==> config.mk <==
export PLATFORM = asap7
export DESIGN_NAME = key_conditioner
export DESIGN_NICKNAME = d
export VERILOG_FILES = /design/src/rtl/key_conditioner.sv
export SDC_FILE = /design/constraint.sdc
export NUM_CORES = 1
export LEC_CHECK = 0
export BUFFER_PORTS_ARGS = -buffer_cell BUFx2_ASAP7_75t_R
export CELL_PAD_IN_SITES_DETAIL_PLACEMENT = 2
export CELL_PAD_IN_SITES_GLOBAL_PLACEMENT = 2
export CORE_AREA = 1.5 1.5 15.2 15.4
export CORNER = TC
export CTS_CLUSTER_DIAMETER = 30
export DETAILED_ROUTE_END_ITERATION = 10
export DIE_AREA = 0 0 16.7 16.9
export PLACE_DENSITY = 0.58
export SYNTH_ARGS = -nofsm -noshare
export SYNTH_HDL_FRONTEND = slang
export SYNTH_SLANG_ARGS = --single-unit
==> constraint.sdc <==
# times in ps, capacitances in fF
create_clock -name clk -period 680 [get_ports clk]
set_input_delay 136 -clock clk [delete_from_list [all_inputs] [get_ports clk]]
set_output_delay 136 -clock clk [all_outputs]
set_load 0.5 [all_outputs]
==> src/rtl/key_conditioner.sv <==
// Push-button front end: per-key 2-flop synchroniser, counter debouncer and edge detector.
// Produces registered one-cycle press/release pulses plus the debounced held level.
module key_conditioner #(
    parameter int NUM_KEYS        = 3,
    parameter int DEBOUNCE_CYCLES = 1000000
) (
    input  logic                clk,
    input  logic                rst,
    input  logic [NUM_KEYS-1:0] key_n,
    output logic [NUM_KEYS-1:0] key_pressed,
    output logic [NUM_KEYS-1:0] key_released,
    output logic [NUM_KEYS-1:0] key_held
);

    localparam int CNT_W = $clog2(DEBOUNCE_CYCLES + 1);
    localparam logic [CNT_W-1:0] CNT_LAST = CNT_W'(DEBOUNCE_CYCLES - 1);

    typedef enum logic {
        RELEASED = 1'b0,
        PRESSED  = 1'b1
    } keyState_t;

    logic [NUM_KEYS-1:0] r_sync1;
    logic [NUM_KEYS-1:0] r_sync2;
    logic [NUM_KEYS-1:0] r_pressed;
    logic [NUM_KEYS-1:0] r_released;
    keyState_t           r_state     [NUM_KEYS];
    logic [CNT_W-1:0]    r_cnt       [NUM_KEYS];

    logic [NUM_KEYS-1:0] w_sample;
    logic [NUM_KEYS-1:0] w_pressNext;
    logic [NUM_KEYS-1:0] w_releaseNext;
    keyState_t           w_stateNext [NUM_KEYS];
    logic [CNT_W-1:0]    w_cntNext   [NUM_KEYS];

    // Synchronised sample, inverted so 1 means the button is down.
    assign w_sample = ~r_sync2;

    always_ff @(posedge clk) begin
        if (rst) begin
            r_sync1    <= '1;
            r_sync2    <= '1;
            r_pressed  <= '0;
            r_released <= '0;
            for (int i = 0; i < NUM_KEYS; i++) begin
                r_state[i] <= RELEASED;
                r_cnt[i]   <= '0;
            end
        end else begin
            r_sync1    <= key_n;
            r_sync2    <= r_sync1;
            r_pressed  <= w_pressNext;
            r_released <= w_releaseNext;
            for (int i = 0; i < NUM_KEYS; i++) begin
                r_state[i] <= w_stateNext[i];
                r_cnt[i]   <= w_cntNext[i];
            end
        end
    end

    // Any agreeing sample clears the count; only an unbroken run of DEBOUNCE_CYCLES flips.
    always_comb begin
        w_pressNext   = '0;
        w_releaseNext = '0;
        for (int i = 0; i < NUM_KEYS; i++) begin
            w_stateNext[i] = r_state[i];
            w_cntNext[i]   = '0;
            if (w_sample[i] != (r_state[i] == PRESSED)) begin
                if (r_cnt[i] == CNT_LAST) begin
                    if (r_state[i] == PRESSED) begin
                        w_stateNext[i]   = RELEASED;
                        w_releaseNext[i] = 1'b1;
                    end else begin
                        w_stateNext[i] = PRESSED;
                        w_pressNext[i] = 1'b1;
                    end
                end else begin
                    w_cntNext[i] = r_cnt[i] + CNT_W'(1);
                end
            end
        end
    end

    always_comb begin
        key_held = '0;
        for (int i = 0; i < NUM_KEYS; i++) begin
            key_held[i] = (r_state[i] == PRESSED);
        end
    end

    assign key_pressed  = r_pressed;
    assign key_released = r_released;

endmodule

# ---- Word-level counts from Yosys, hierarchy flattened
# Memories as Yosys holds them, arrays and structs flattened.
# Index checks and enable logic that the tools add are counted.
dict set report totals {
  regBits 12
  latchBits 0
  ramBits 63
  rom_bits 0
  inputBits 5
  output_inout_bits 9
  wordCells 62
  memories 2
}
# name depth width rd rd_clocked_by_memory_dff wr line
set mem_list {}
lappend mem_list {r_cnt 3 20 3 0 3 28} ;# logic [CNT_W-1:0] r_cnt [NUM_KEYS];
lappend mem_list {r_state 3 1 3 0 3 27} ;# keyState_t r_state [NUM_KEYS];
dict set report op_classes {
  add_sub_neg 3
  n_mul 0
  n_div 0
  magnitude_cmp 0
  n_eq_ne 6
  shift 0
  muxes 27
  n_bitwise 13
  n_reduce_logical 3
}
# operator count
set ops {}
lappend ops {{two-way mux 20 bit} 9}
lappend ops {{adder 20 x 1 -> 20 bit (second input constant)} 3}
lappend ops {{equality test 20 bit (second input constant)} 3}
lappend ops {{two-way mux 1 bit} 18}
lappend ops {{OR reduction 3 bit} 3}
lappend ops {{inverter 1 bit} 6}
lappend ops {{OR 1 bit} 6}
lappend ops {{!= test 1 bit} 3}
lappend ops {{inverter 3 bit} 1}

# ---- Depth between registers and ports, before layout
# Gate-level depths: netlist of the first run.
dict set report depth {
  ltp_word 4
  mapped_depth 6
  ltp_nobuf 5
}

# ---- Worst setup path after synthesis of the first run
# OpenSTA, ideal clock, no wires.
dict set report synth_timing {
  path_kind {in2reg}
  from {input port rst}
  to {memory r_cnt[0][11] in the netlist's numbering}
  arrival_ps 296.2
  t_required_ps 659.7
  setup_slack_ps 363.5
  cell_stages 5
  path_buffers 2
  cell_sequence {BUFx2 -> INVx1 -> AND3x1 -> BUFx2 -> AND3x1}
}
# item line
set synth_rtl {}
lappend synth_rtl {{start: declaration} 8} ;# input logic rst,
lappend synth_rtl {{end: declaration} 28}

==> results.json, run 1 <==
{
  "p_int_uw": 190.6,
  "synth_area_leader_cell": "DFFHQNx1",
  "finalNetCount": 355,
  "io_buffers": 13,
  "pwr-share-comb": 0.013,
  "finalClockSkew_ps": 4.444,
  "ys_seq_area_frac": 0.4788,
  "synth.ff_latch_count": 75,
  "path_delay_family": "simple AND/OR/NAND/NOR gates",
  "p_sw_frac": 0.2044,
  "cts_tree": "built",
  "synthTopCellsByCount": "DFFHQNx1 (75), AND3x1 (47), NAND2x1 (43), INVx1 (29), OR3x1 (24)",
  "synth_warnings": 3,
  "outcome": "complete, no violations",
  "synth.most_common_cell": "DFFHQNx1",
  "numCtsBuffers": 9,
  "grt_use_total": 0.03605,
  "grt_pass1_wl_mm": 1.331,
  "drc_errors": 0,
  "drtIter0Drc": 76,
  "hold_slack_ps": 46.32,
  "initial_core_util": 0.2428,
  "path_cells": "OR5x1, OR2x2, OR4x1, AND3x1, OA211x2",
  "syn_area_sq_um": 45.68,
  "htree_levels": 3,
  "synth_fa_ha_area_frac": 0,
  "wirelength_um": 786,
  "fin_crit_ps": 364.0,
  "cp_slowest_stage_delay_ps": 71,
  "hpwl_um": 562.6,
  "synth_ff_type": "DFFHQNx1",
  "worstMarginPinSlew_ps": 145.5,
  "hold_path_depth": 1,
  "grt_max_degree": 21,
  "postSynth.asyncResetShare": 0,
  "path_clk_slew_ps": 23,
  "setup_viol": 0,
  "synthesis.nets": 342,
  "slew_headroom": 0.5454,
  "num_vias": 2760,
  "cp.depth": 5,
  "p_seq_frac": 0.546,
  "grtUsagem4": 0.01307,
  "max_freq_mhz": 2747,
  "final_hold_viol_count": 0,
  "use_m3": 0.06375,
  "grt.m2_usage": 0.08634,
  "synthSimpleGateAreaFrac": 0.3817,
  "dp_slack_ps": 298.2,
  "fillers": 946,
  "cts_resized": 0,
  "die_area_sq_um": 282.2,
  "fin_cells": 457,
  "area_growth_pct": 11.36,
  "p_leak_uw": 0.04444,
  "cp.required_ps": 737,
  "cap_violations": 0,
  "ff2ff_path_depth": 5,
  "syn_inst": 337,
  "diodes": 0,
  "peakVddDrop_v": 0.0009526,
  "num_rows": 51,
  "grt_busiest_layer": "M2",
  "gp_congestion": 0.5022,
  "grt_setup_unrepaired": "false",
  "cts_hold_buffers": 0,
  "wl_per_cell_um": 1.720,
  "die_height_um": 16.90,
  "start_kind": "register",
  "ant_nets": 0,
  "critPathMaxFanout": 20,
  "crit_path_end_kind": "register",
  "grt_pass1_vias": 2811,
  "synthXorXnorAreaFrac": 0.04596,
  "place_inst": 441,
  "cts.sinks": 75,
  "io_pins": 14,
  "synth_area_leaders": "DFFHQNx1 (48%), AND3x1 (9.0%), NAND2x1 (8.2%), OR4x1 (5.1%), OR3x1 (4.6%)",
  "power_density_nw_per_um2": 4711,
  "firstDrtPassIters": 3,
  "layout_setup_ws_ps": 316.0,
  "crit_slowest_cell": "OA211x2",
  "synth_comb_area_leader": "simple AND/OR/NAND/NOR gates",
  "synth_compound_area_frac": 0.04564,
  "finalSetupTns_ps": 0,
  "arrival_ps": 421,
  "hold_path.class": "register to register",
  "grt-ovfl-total": 0,
  "clkLatencyLatePin_ps": 64,
  "clkPwrFrac": 0.442,
  "fp.coreArea_sq_um": 188.1,
  "yosys.area.top_type_share": 0.4788,
  "via_per_inst": 6.039,
  "fin_crit_sh": 0.5354,
  "die_x_um": 16.70,
  "drive_gt1_frac": 0.2366,
  "synth_cell_types": 23,
  "clk_path_buf_depth": 2,
  "worstSetupPathType": "register to register",
  "postCtsSetupBuffers": 0,
  "syn-mean-instance-area_sq_um": 0.1355,
  "cts_root_buf": "BUFx4",
  "drv_slew": 0,
  "switchingPower_uw": 48.98,
  "crit_buf_inv": 0
}
[power groups by stage]
stage          combinational [uW]  clock (uW)  sequential (uW)
3_5_place_dp                 3.12           0              136
6_report                     3.06         106              131
4_1_cts                      3.13         108              131
3_3_place_gp                 3.07           0              136
2_1_floorplan                2.82           0              136
5_1_grt                      3.29         113              131
[registers in the layout (all words and copies together), names as in the netlist]
| register | flops |
|---|---|
| r_sync1 | 3 |
| r_cnt | 60 |
| r_state | 3 |
| key_released | 3 |
| key_pressed | 3 |
| r_sync2 | 3 |
[metal layers]
layer  wire length [um]  vias up
M1                    -     1172
M2                  384     1531
M3                  352       36
M4                   30       21
M5                   18        0
M6                    0        0
M7                    0        -
[cell type report]
class	instances	area (sq um)	share of cell area
Sequential cell	75	21.87	0.4299
Multi-Input combinational cell	222	21.62	0.4250
Tap cell	102	2.974	0.05847
Clock buffer	15	2.114	0.04156
Inverter	29	1.268	0.02494
Timing Repair Buffer	13	0.9477	0.01863
Clock inverter	1	0.07290	0.001433
[layout by cell type (no fill, tap or decap)]
master    instances
BUFx24            1
OR2x2            20
BUFx2            13
OR5x1             8
DFFHQNx1         75
BUFx4f            3
OR4x1            23
INVx3             1
AND3x1           47
XOR2x2            9
INVx1            29
AND2x2           13
NAND2x1          43
XNOR2x2           3
AOI21x1           1
NOR2x1            5
BUFx10            2
OAI21x1          12
XNOR2x1           1
OA211x2           4
AND3x2            4
OA21x2            1
AND2x4            1
AND4x1            3
OR3x1            24
BUFx4             9
[stage by stage]
stage	instance area (sq um)	power [uW]	util
4_1_cts	50.87	242.2	0.2704
3_5_place_dp	48.68	139.5	0.2588
3_3_place_gp	48.68	139.4	0.2588
6_report	50.87	239.7	0.2704
2_1_floorplan	45.68	139.1	-
5_1_grt	50.87	247.2	0.2704
[logic make-up after synthesis]
| kind of cell | count (synthesis) |
|---|---|
| compound gates | 18 |
| flops | 75 |
| simple gates | 191 |
| buf+inv | 40 |
| xor+xnor | 13 |
[worst reg2reg max path, stage delays in order (launching register included)]
cell and delay, ps:
DFFHQNx1 70, OR5x1 62, OR2x2 38, OR4x1 44
AND3x1 66, OA211x2 78
[final timing paths]
| check | startpoint | endpoint | slack [ps] |
|---|---|---|---|
| setup reg to reg | r_cnt[0][20]$_SDFF_PP0_ | r_cnt[0][35]$_SDFF_PP0_ | 316 |
| hold / removal | r_sync1[1]$_SDFF_PP1_ | r_sync2[1]$_SDFF_PP1_ | 46 |
| hold reg to reg | r_sync1[1]$_SDFF_PP1_ | r_sync2[1]$_SDFF_PP1_ | 46 |
| setup / recovery | r_cnt[0][20]$_SDFF_PP0_ | r_cnt[0][35]$_SDFF_PP0_ | 316 |
No activity file was read; power rests on OpenSTA's default activity.
==> run 2, diff against run 1 <==
Clock period 680 ps to 360 ps, I/O delays scaled along.
==> run 2 against run 1 <==
  * Fmax up 7.4%
  * Critical path depth unchanged
  * Combinational power up 120%
  * Register-to-register slack worse by 300 ps
  * Clock power up 50%
  * Sequential power up 89%
  * Largest cell class unchanged
  * Hold slack worse by 17 ps
  * First-iteration DRC count down 6.6%
==> results.json, run 2 (synthesis gave the netlist of run 1 again) <==
{
  "regMostFlops": "r_cnt",
  "grt_use_total": 0.03633,
  "critPathMaxFanout": 11,
  "fillers": 961,
  "cap_violations": 0,
  "htree_levels": 3,
  "final_cell_mix": "DFFHQNx1 (75), AND3x1 (47), NAND2x1 (43), INVx1 (29), OR3x1 (24)",
  "clkLatencyLatePin_ps": 64,
  "largest_reg_flops": 60,
  "drtIter0Drc": 71,
  "reg2reg_from": "r_cnt[0][40]$_SDFF_PP0_",
  "finalNetCount": 362,
  "arrival_ps": 391,
  "peakVddDrop_v": 0.001904,
  "io_buffers": 13,
  "p_leak_uw": 0.04513,
  "drc_errors": 0,
  "die_height_um": 16.90,
  "drv_slew": 0,
  "start_kind": "register",
  "placed_area_sq_um": 49.41,
  "ff2ff_path_depth": 5,
  "hold_slack_ps": 29.78,
  "pwr-share-comb": 0.017,
  "fp.coreArea_sq_um": 188.1,
  "area_growth_pct": 11.65,
  "wl_per_cell_um": 1.712,
  "ff2ff_setup_slack_ps": 21,
  "fin_area_sq_um": 51.00,
  "grt_max_degree": 21,
  "cts.sinks": 75,
  "gp_congestion": 0.5163,
  "cts_tree": "built",
  "cp-endpoint": "r_cnt[0][54]$_SDFF_PP0_",
  "p_seq_frac": 0.599,
  "wl_m2_um": 355,
  "layout_setup_ws_ps": 20.93,
  "grt_pass1_wl_mm": 1.340,
  "finalSetupTns_ps": 0,
  "path_clk_slew_ps": 23,
  "fin_crit_ps": 339.1,
  "worstMarginPinSlew_ps": 79.53,
  "drive_gt1_frac": 0.2472,
  "num_rows": 51,
  "min_from": "rst",
  "slew_headroom": 0.7515,
  "wl_m3_um": 385,
  "diodes": 0,
  "io_pins": 14,
  "postCtsSetupBuffers": 0,
  "switchingPower_uw": 86.50,
  "die_area_sq_um": 282.2,
  "finish.utilization": 0.2711,
  "fin_crit_sh": 0.9418,
  "hold_path_depth": 2,
  "grt-ovfl-total": 0,
  "grt_setup_unrepaired": "false",
  "clk_path_buf_depth": 2,
  "outcome": "complete, no violations",
  "via_per_inst": 5.935,
  "power_density_nw_per_um2": 8091,
  "num_vias": 2742,
  "numCtsBuffers": 9,
  "m4_length_um": 40,
  "ant_nets": 0,
  "cts_hold_buffers": 0,
  "cts_resized": 0,
  "cts_root_buf": "BUFx4",
  "grt_pass1_vias": 2898,
  "final_hold_viol_count": 0,
  "setup_viol": 0,
  "worstSetupPathType": "register to register",
  "clkPwrFrac": 0.385,
  "hold_path.class": "primary input to register",
  "hpwl_um": 578.7,
  "p_sw_frac": 0.2096,
  "dp_slack_ps": 19.07,
  "wirelength_um": 791,
  "cp-startpoint": "r_cnt[0][40]$_SDFF_PP0_",
  "p_int_uw": 326.1,
  "crit_path_end_kind": "register",
  "initial_core_util": 0.2428,
  "mostFrequentLayoutCell": "DFFHQNx1",
  "finalClockSkew_ps": 4.787,
  "max_freq_mhz": 2949,
  "cp.required_ps": 412,
  "r2r-end": "r_cnt[0][54]$_SDFF_PP0_",
  "die_x_um": 16.70,
  "firstDrtPassIters": 3
}
## run 2: cell count changes in the layout (fill, tap and decap cells not counted), sizes merged
cell	previous run	this run
BUF	28	33
## run 2: power groups by stage
stage / clock, uW / combinational, uW / sequential [uW]
floorplan: 0 / 5.30 / 257
global route: 172 / 7.26 / 247
global placement: 0 / 6.89 / 258
CTS: 164 / 6.96 / 247
finish: 159 / 6.83 / 247
detailed placement: 0 / 6.95 / 258
## run 2: how the worst min path moves through the flow
stage,endpoint,slack (ps)
after CTS,r_state[0][0]$_SDFFE_PP0P_,28
after global routing,r_sync1[1]$_SDFF_PP1_,25
after detailed placement,r_sync2[0]$_SDFF_PP1_,49
after global placement,r_sync2[0]$_SDFF_PP1_,47
final,r_state[0][0]$_SDFFE_PP0P_,30
after floorplan,r_sync2[0]$_SDFF_PP1_,46
## run 2: layer usage
| metal | global-route usage | part of all wire | vias to the layer above |
|---|---|---|---|
| M1 | - | - | 1184 |
| M7 | 0 | 0 | - |
| M3 | 0.07099 | 0.49 | 61 |
| M6 | 0 | 0 | 0 |
| M5 | 0.007760 | 0.013 | 0 |
| M2 | 0.07806 | 0.45 | 1484 |
| M4 | 0.02022 | 0.051 | 13 |
## run 2: cell type report
cell class | count | area, sq um | area share
clock buffer | 13 | 1.516 | 0.02973
tap | 102 | 2.974 | 0.05832
sequential | 75 | 21.87 | 0.4288
timing repair buffer | 20 | 1.677 | 0.03288
multi-input combinational | 222 | 21.62 | 0.4240
clock inverter | 1 | 0.07290 | 0.001429
inverter | 29 | 1.268 | 0.02487
## run 2: worst max-delay path, cell delays in order, from the launching register on
cell	delay (ps)
DFFHQNx1	69
OR5x1	61
OR5x1	84
OR5x1	69
OAI21x1	17
AND3x1	26
## run 2: per-stage QoR
stage               instances  power [uW]
global route              462       426.3
detailed placement        448       264.6
floorplan                 337       262.7
CTS                       462       418.3
global placement          448       264.5
finish                    462       412.6
==> run 3, diff against run 2 <==
Settings changed: BUFFER_PORTS_ARGS -buffer_cell BUFx2_ASAP7_75t_R to -buffer_cell BUFx3_ASAP7_75t_R, CORE_AREA 1.5 1.5 15.2 15.4 to 1.5 1.5 14 16.7, DIE_AREA 0 0 16.7 16.9 to 0 0 15.5 18.2, PLACE_DENSITY 0.58 to not set, PLACE_DENSITY_LB_ADDON set to 0.1.
==> run 3 against run 2 <==
  * Utilization up 0.93 points
  * Cell area up 1.9%
  * Die area about the same
  * Combinational power up 15%
  * Cell count up 3.0%
  * Total power up 3.6%
  * Critical path depth unchanged
  * Sequential cell count unchanged
  * Sequential share of layout area down 0.78 points
  * Sequential power about the same
  * Routed wire length up 5.7%
  * Non-clock buffer count up 5
==> results.json, run 3 (synthesis gave the netlist of run 1 again) <==
{
  "power_density_nw_per_um2": 8233,
  "area_growth_pct": 13.73,
  "die_x_um": 15.50,
  "fillers": 952,
  "finalNetCount": 367,
  "fin_crit_ps": 337.4,
  "num_vias": 2797,
  "grt_max_degree": 21,
  "finalSetupTns_ps": 0,
  "outcome": "complete, no violations",
  "initial_core_util": 0.2466,
  "crit_path_end_kind": "register",
  "cts_tree": "built",
  "gp_congestion": 0.5077,
  "wl_per_cell_um": 1.756,
  "cp-endpoint": "r_cnt[0][54]$_SDFF_PP0_",
  "clk_path_buf_depth": 2,
  "regMostFlops": "r_cnt",
  "critPathMaxFanout": 11,
  "grt_use_total": 0.03795,
  "die_area_sq_um": 282.1,
  "reg2reg_from": "r_cnt[0][42]$_SDFF_PP0_",
  "finalClockSkew_ps": 3.845,
  "cts_root_buf": "BUFx4",
  "firstDrtPassIters": 3,
  "grt_setup_unrepaired": "false",
  "final_hold_viol_count": 0,
  "hold_path.class": "primary input to register",
  "grt_pass1_wl_mm": 1.366,
  "fin_crit_sh": 0.9371,
  "path_clk_slew_ps": 23,
  "drtIter0Drc": 63,
  "cts.sinks": 75,
  "diodes": 0,
  "drv_slew": 0,
  "fp.coreArea_sq_um": 185.2,
  "slew_headroom": 0.7416,
  "largest_reg_flops": 60,
  "num_rows": 55,
  "r2r-end": "r_cnt[0][54]$_SDFF_PP0_",
  "die_height_um": 18.20,
  "hpwl_um": 613.3,
  "htree_levels": 3,
  "finish.utilization": 0.2804,
  "io_buffers": 13,
  "ff2ff_setup_slack_ps": 23,
  "peakVddDrop_v": 0.001483,
  "setup_viol": 0,
  "cp-startpoint": "r_cnt[0][42]$_SDFF_PP0_",
  "mostFrequentLayoutCell": "DFFHQNx1",
  "cts_resized": 0,
  "ant_nets": 0,
  "postCtsSetupBuffers": 0,
  "worstMarginPinSlew_ps": 82.68,
  "cts_hold_buffers": 0,
  "cap_violations": 0,
  "p_leak_uw": 0.04672,
  "wirelength_um": 836,
  "clkLatencyLatePin_ps": 63,
  "max_freq_mhz": 2964,
  "arrival_ps": 388,
  "io_pins": 14,
  "grt-ovfl-total": 0,
  "final_cell_mix": "DFFHQNx1 (75), AND3x1 (47), NAND2x1 (43), INVx1 (29), BUFx3 (25)",
  "worstSetupPathType": "register to register",
  "via_per_inst": 5.876,
  "drive_gt1_frac": 0.2596,
  "cp.required_ps": 411,
  "grt_pass1_vias": 2910,
  "start_kind": "register",
  "drc_errors": 0,
  "numCtsBuffers": 9,
  "ff2ff_path_depth": 5
}
run 3: cell types whose count changed in the layout (fill, tap and decap cells not counted):
cell,change
BUFx3,+20
BUFx2,-12
BUFx6f,-2
BUFx10,+1
INVx3,-1
run 3: stage by stage:
stage	total power [uW]	hold WS [ps]	setup slack, ps	cell area (sq um)	instances
2_1_floorplan	262.7	45.68	49.77	45.68	337
4_1_cts	433.5	24.03	24.51	51.95	476
5_1_grt	441.2	21.64	14.47	51.95	476
3_3_place_gp	265.3	46.06	24.82	50.16	461
6_report	427.7	27.28	22.63	51.95	476
3_5_place_dp	265.3	46.37	23.33	50.16	461
run 3: layout make-up:
type                            instances  area, sq um  area share
Clock buffer                           15        1.793     0.03452
Timing Repair Buffer                   25        2.187     0.04210
Multi-Input combinational cell        222        21.62      0.4162
Tap cell                              110        3.208     0.06175
Sequential cell                        75        21.87      0.4210
Inverter                               29        1.268     0.02442
run 3: worst min-delay path by stage:
stage	endpoint	from	slack, ps	depth (start not counted)
2_1_floorplan	r_sync2[0]$_SDFF_PP1_	r_sync1[0]$_SDFF_PP1_	46	1
3_3_place_gp	r_sync2[1]$_SDFF_PP1_	r_sync1[1]$_SDFF_PP1_	46	1
5_1_grt	r_sync1[2]$_SDFF_PP1_	key_n[2]	22	2
6_report	r_state[0][0]$_SDFFE_PP0P_	rst	27	2
3_5_place_dp	r_sync2[2]$_SDFF_PP1_	r_sync1[2]$_SDFF_PP1_	46	1
4_1_cts	r_sync1[1]$_SDFF_PP1_	key_n[1]	24	2
run 3: power breakdown:
| part | switching, uW | internal [uW] |
|---|---|---|
| sequential | 0.791 | 246 |
| clock | 83.0 | 90.1 |
| combinational | 4.06 | 3.75 |
run 3: worst max-delay path, cell delays in order, from the launching register on:
cell      delay [ps]
DFFHQNx1          63
OR5x1             64
OR5x1             84
OR5x1             70
OAI21x1           17
AND3x1            26
run 3: layer usage:
metal	track usage	wire [um]	vias to the layer above
M1	-	-	1195
M2	0.07648	355	1546
M3	0.07988	430	33
M4	0.01033	22	23
M5	0.01758	26	0
M6	0	0	0
M7	0	0	-
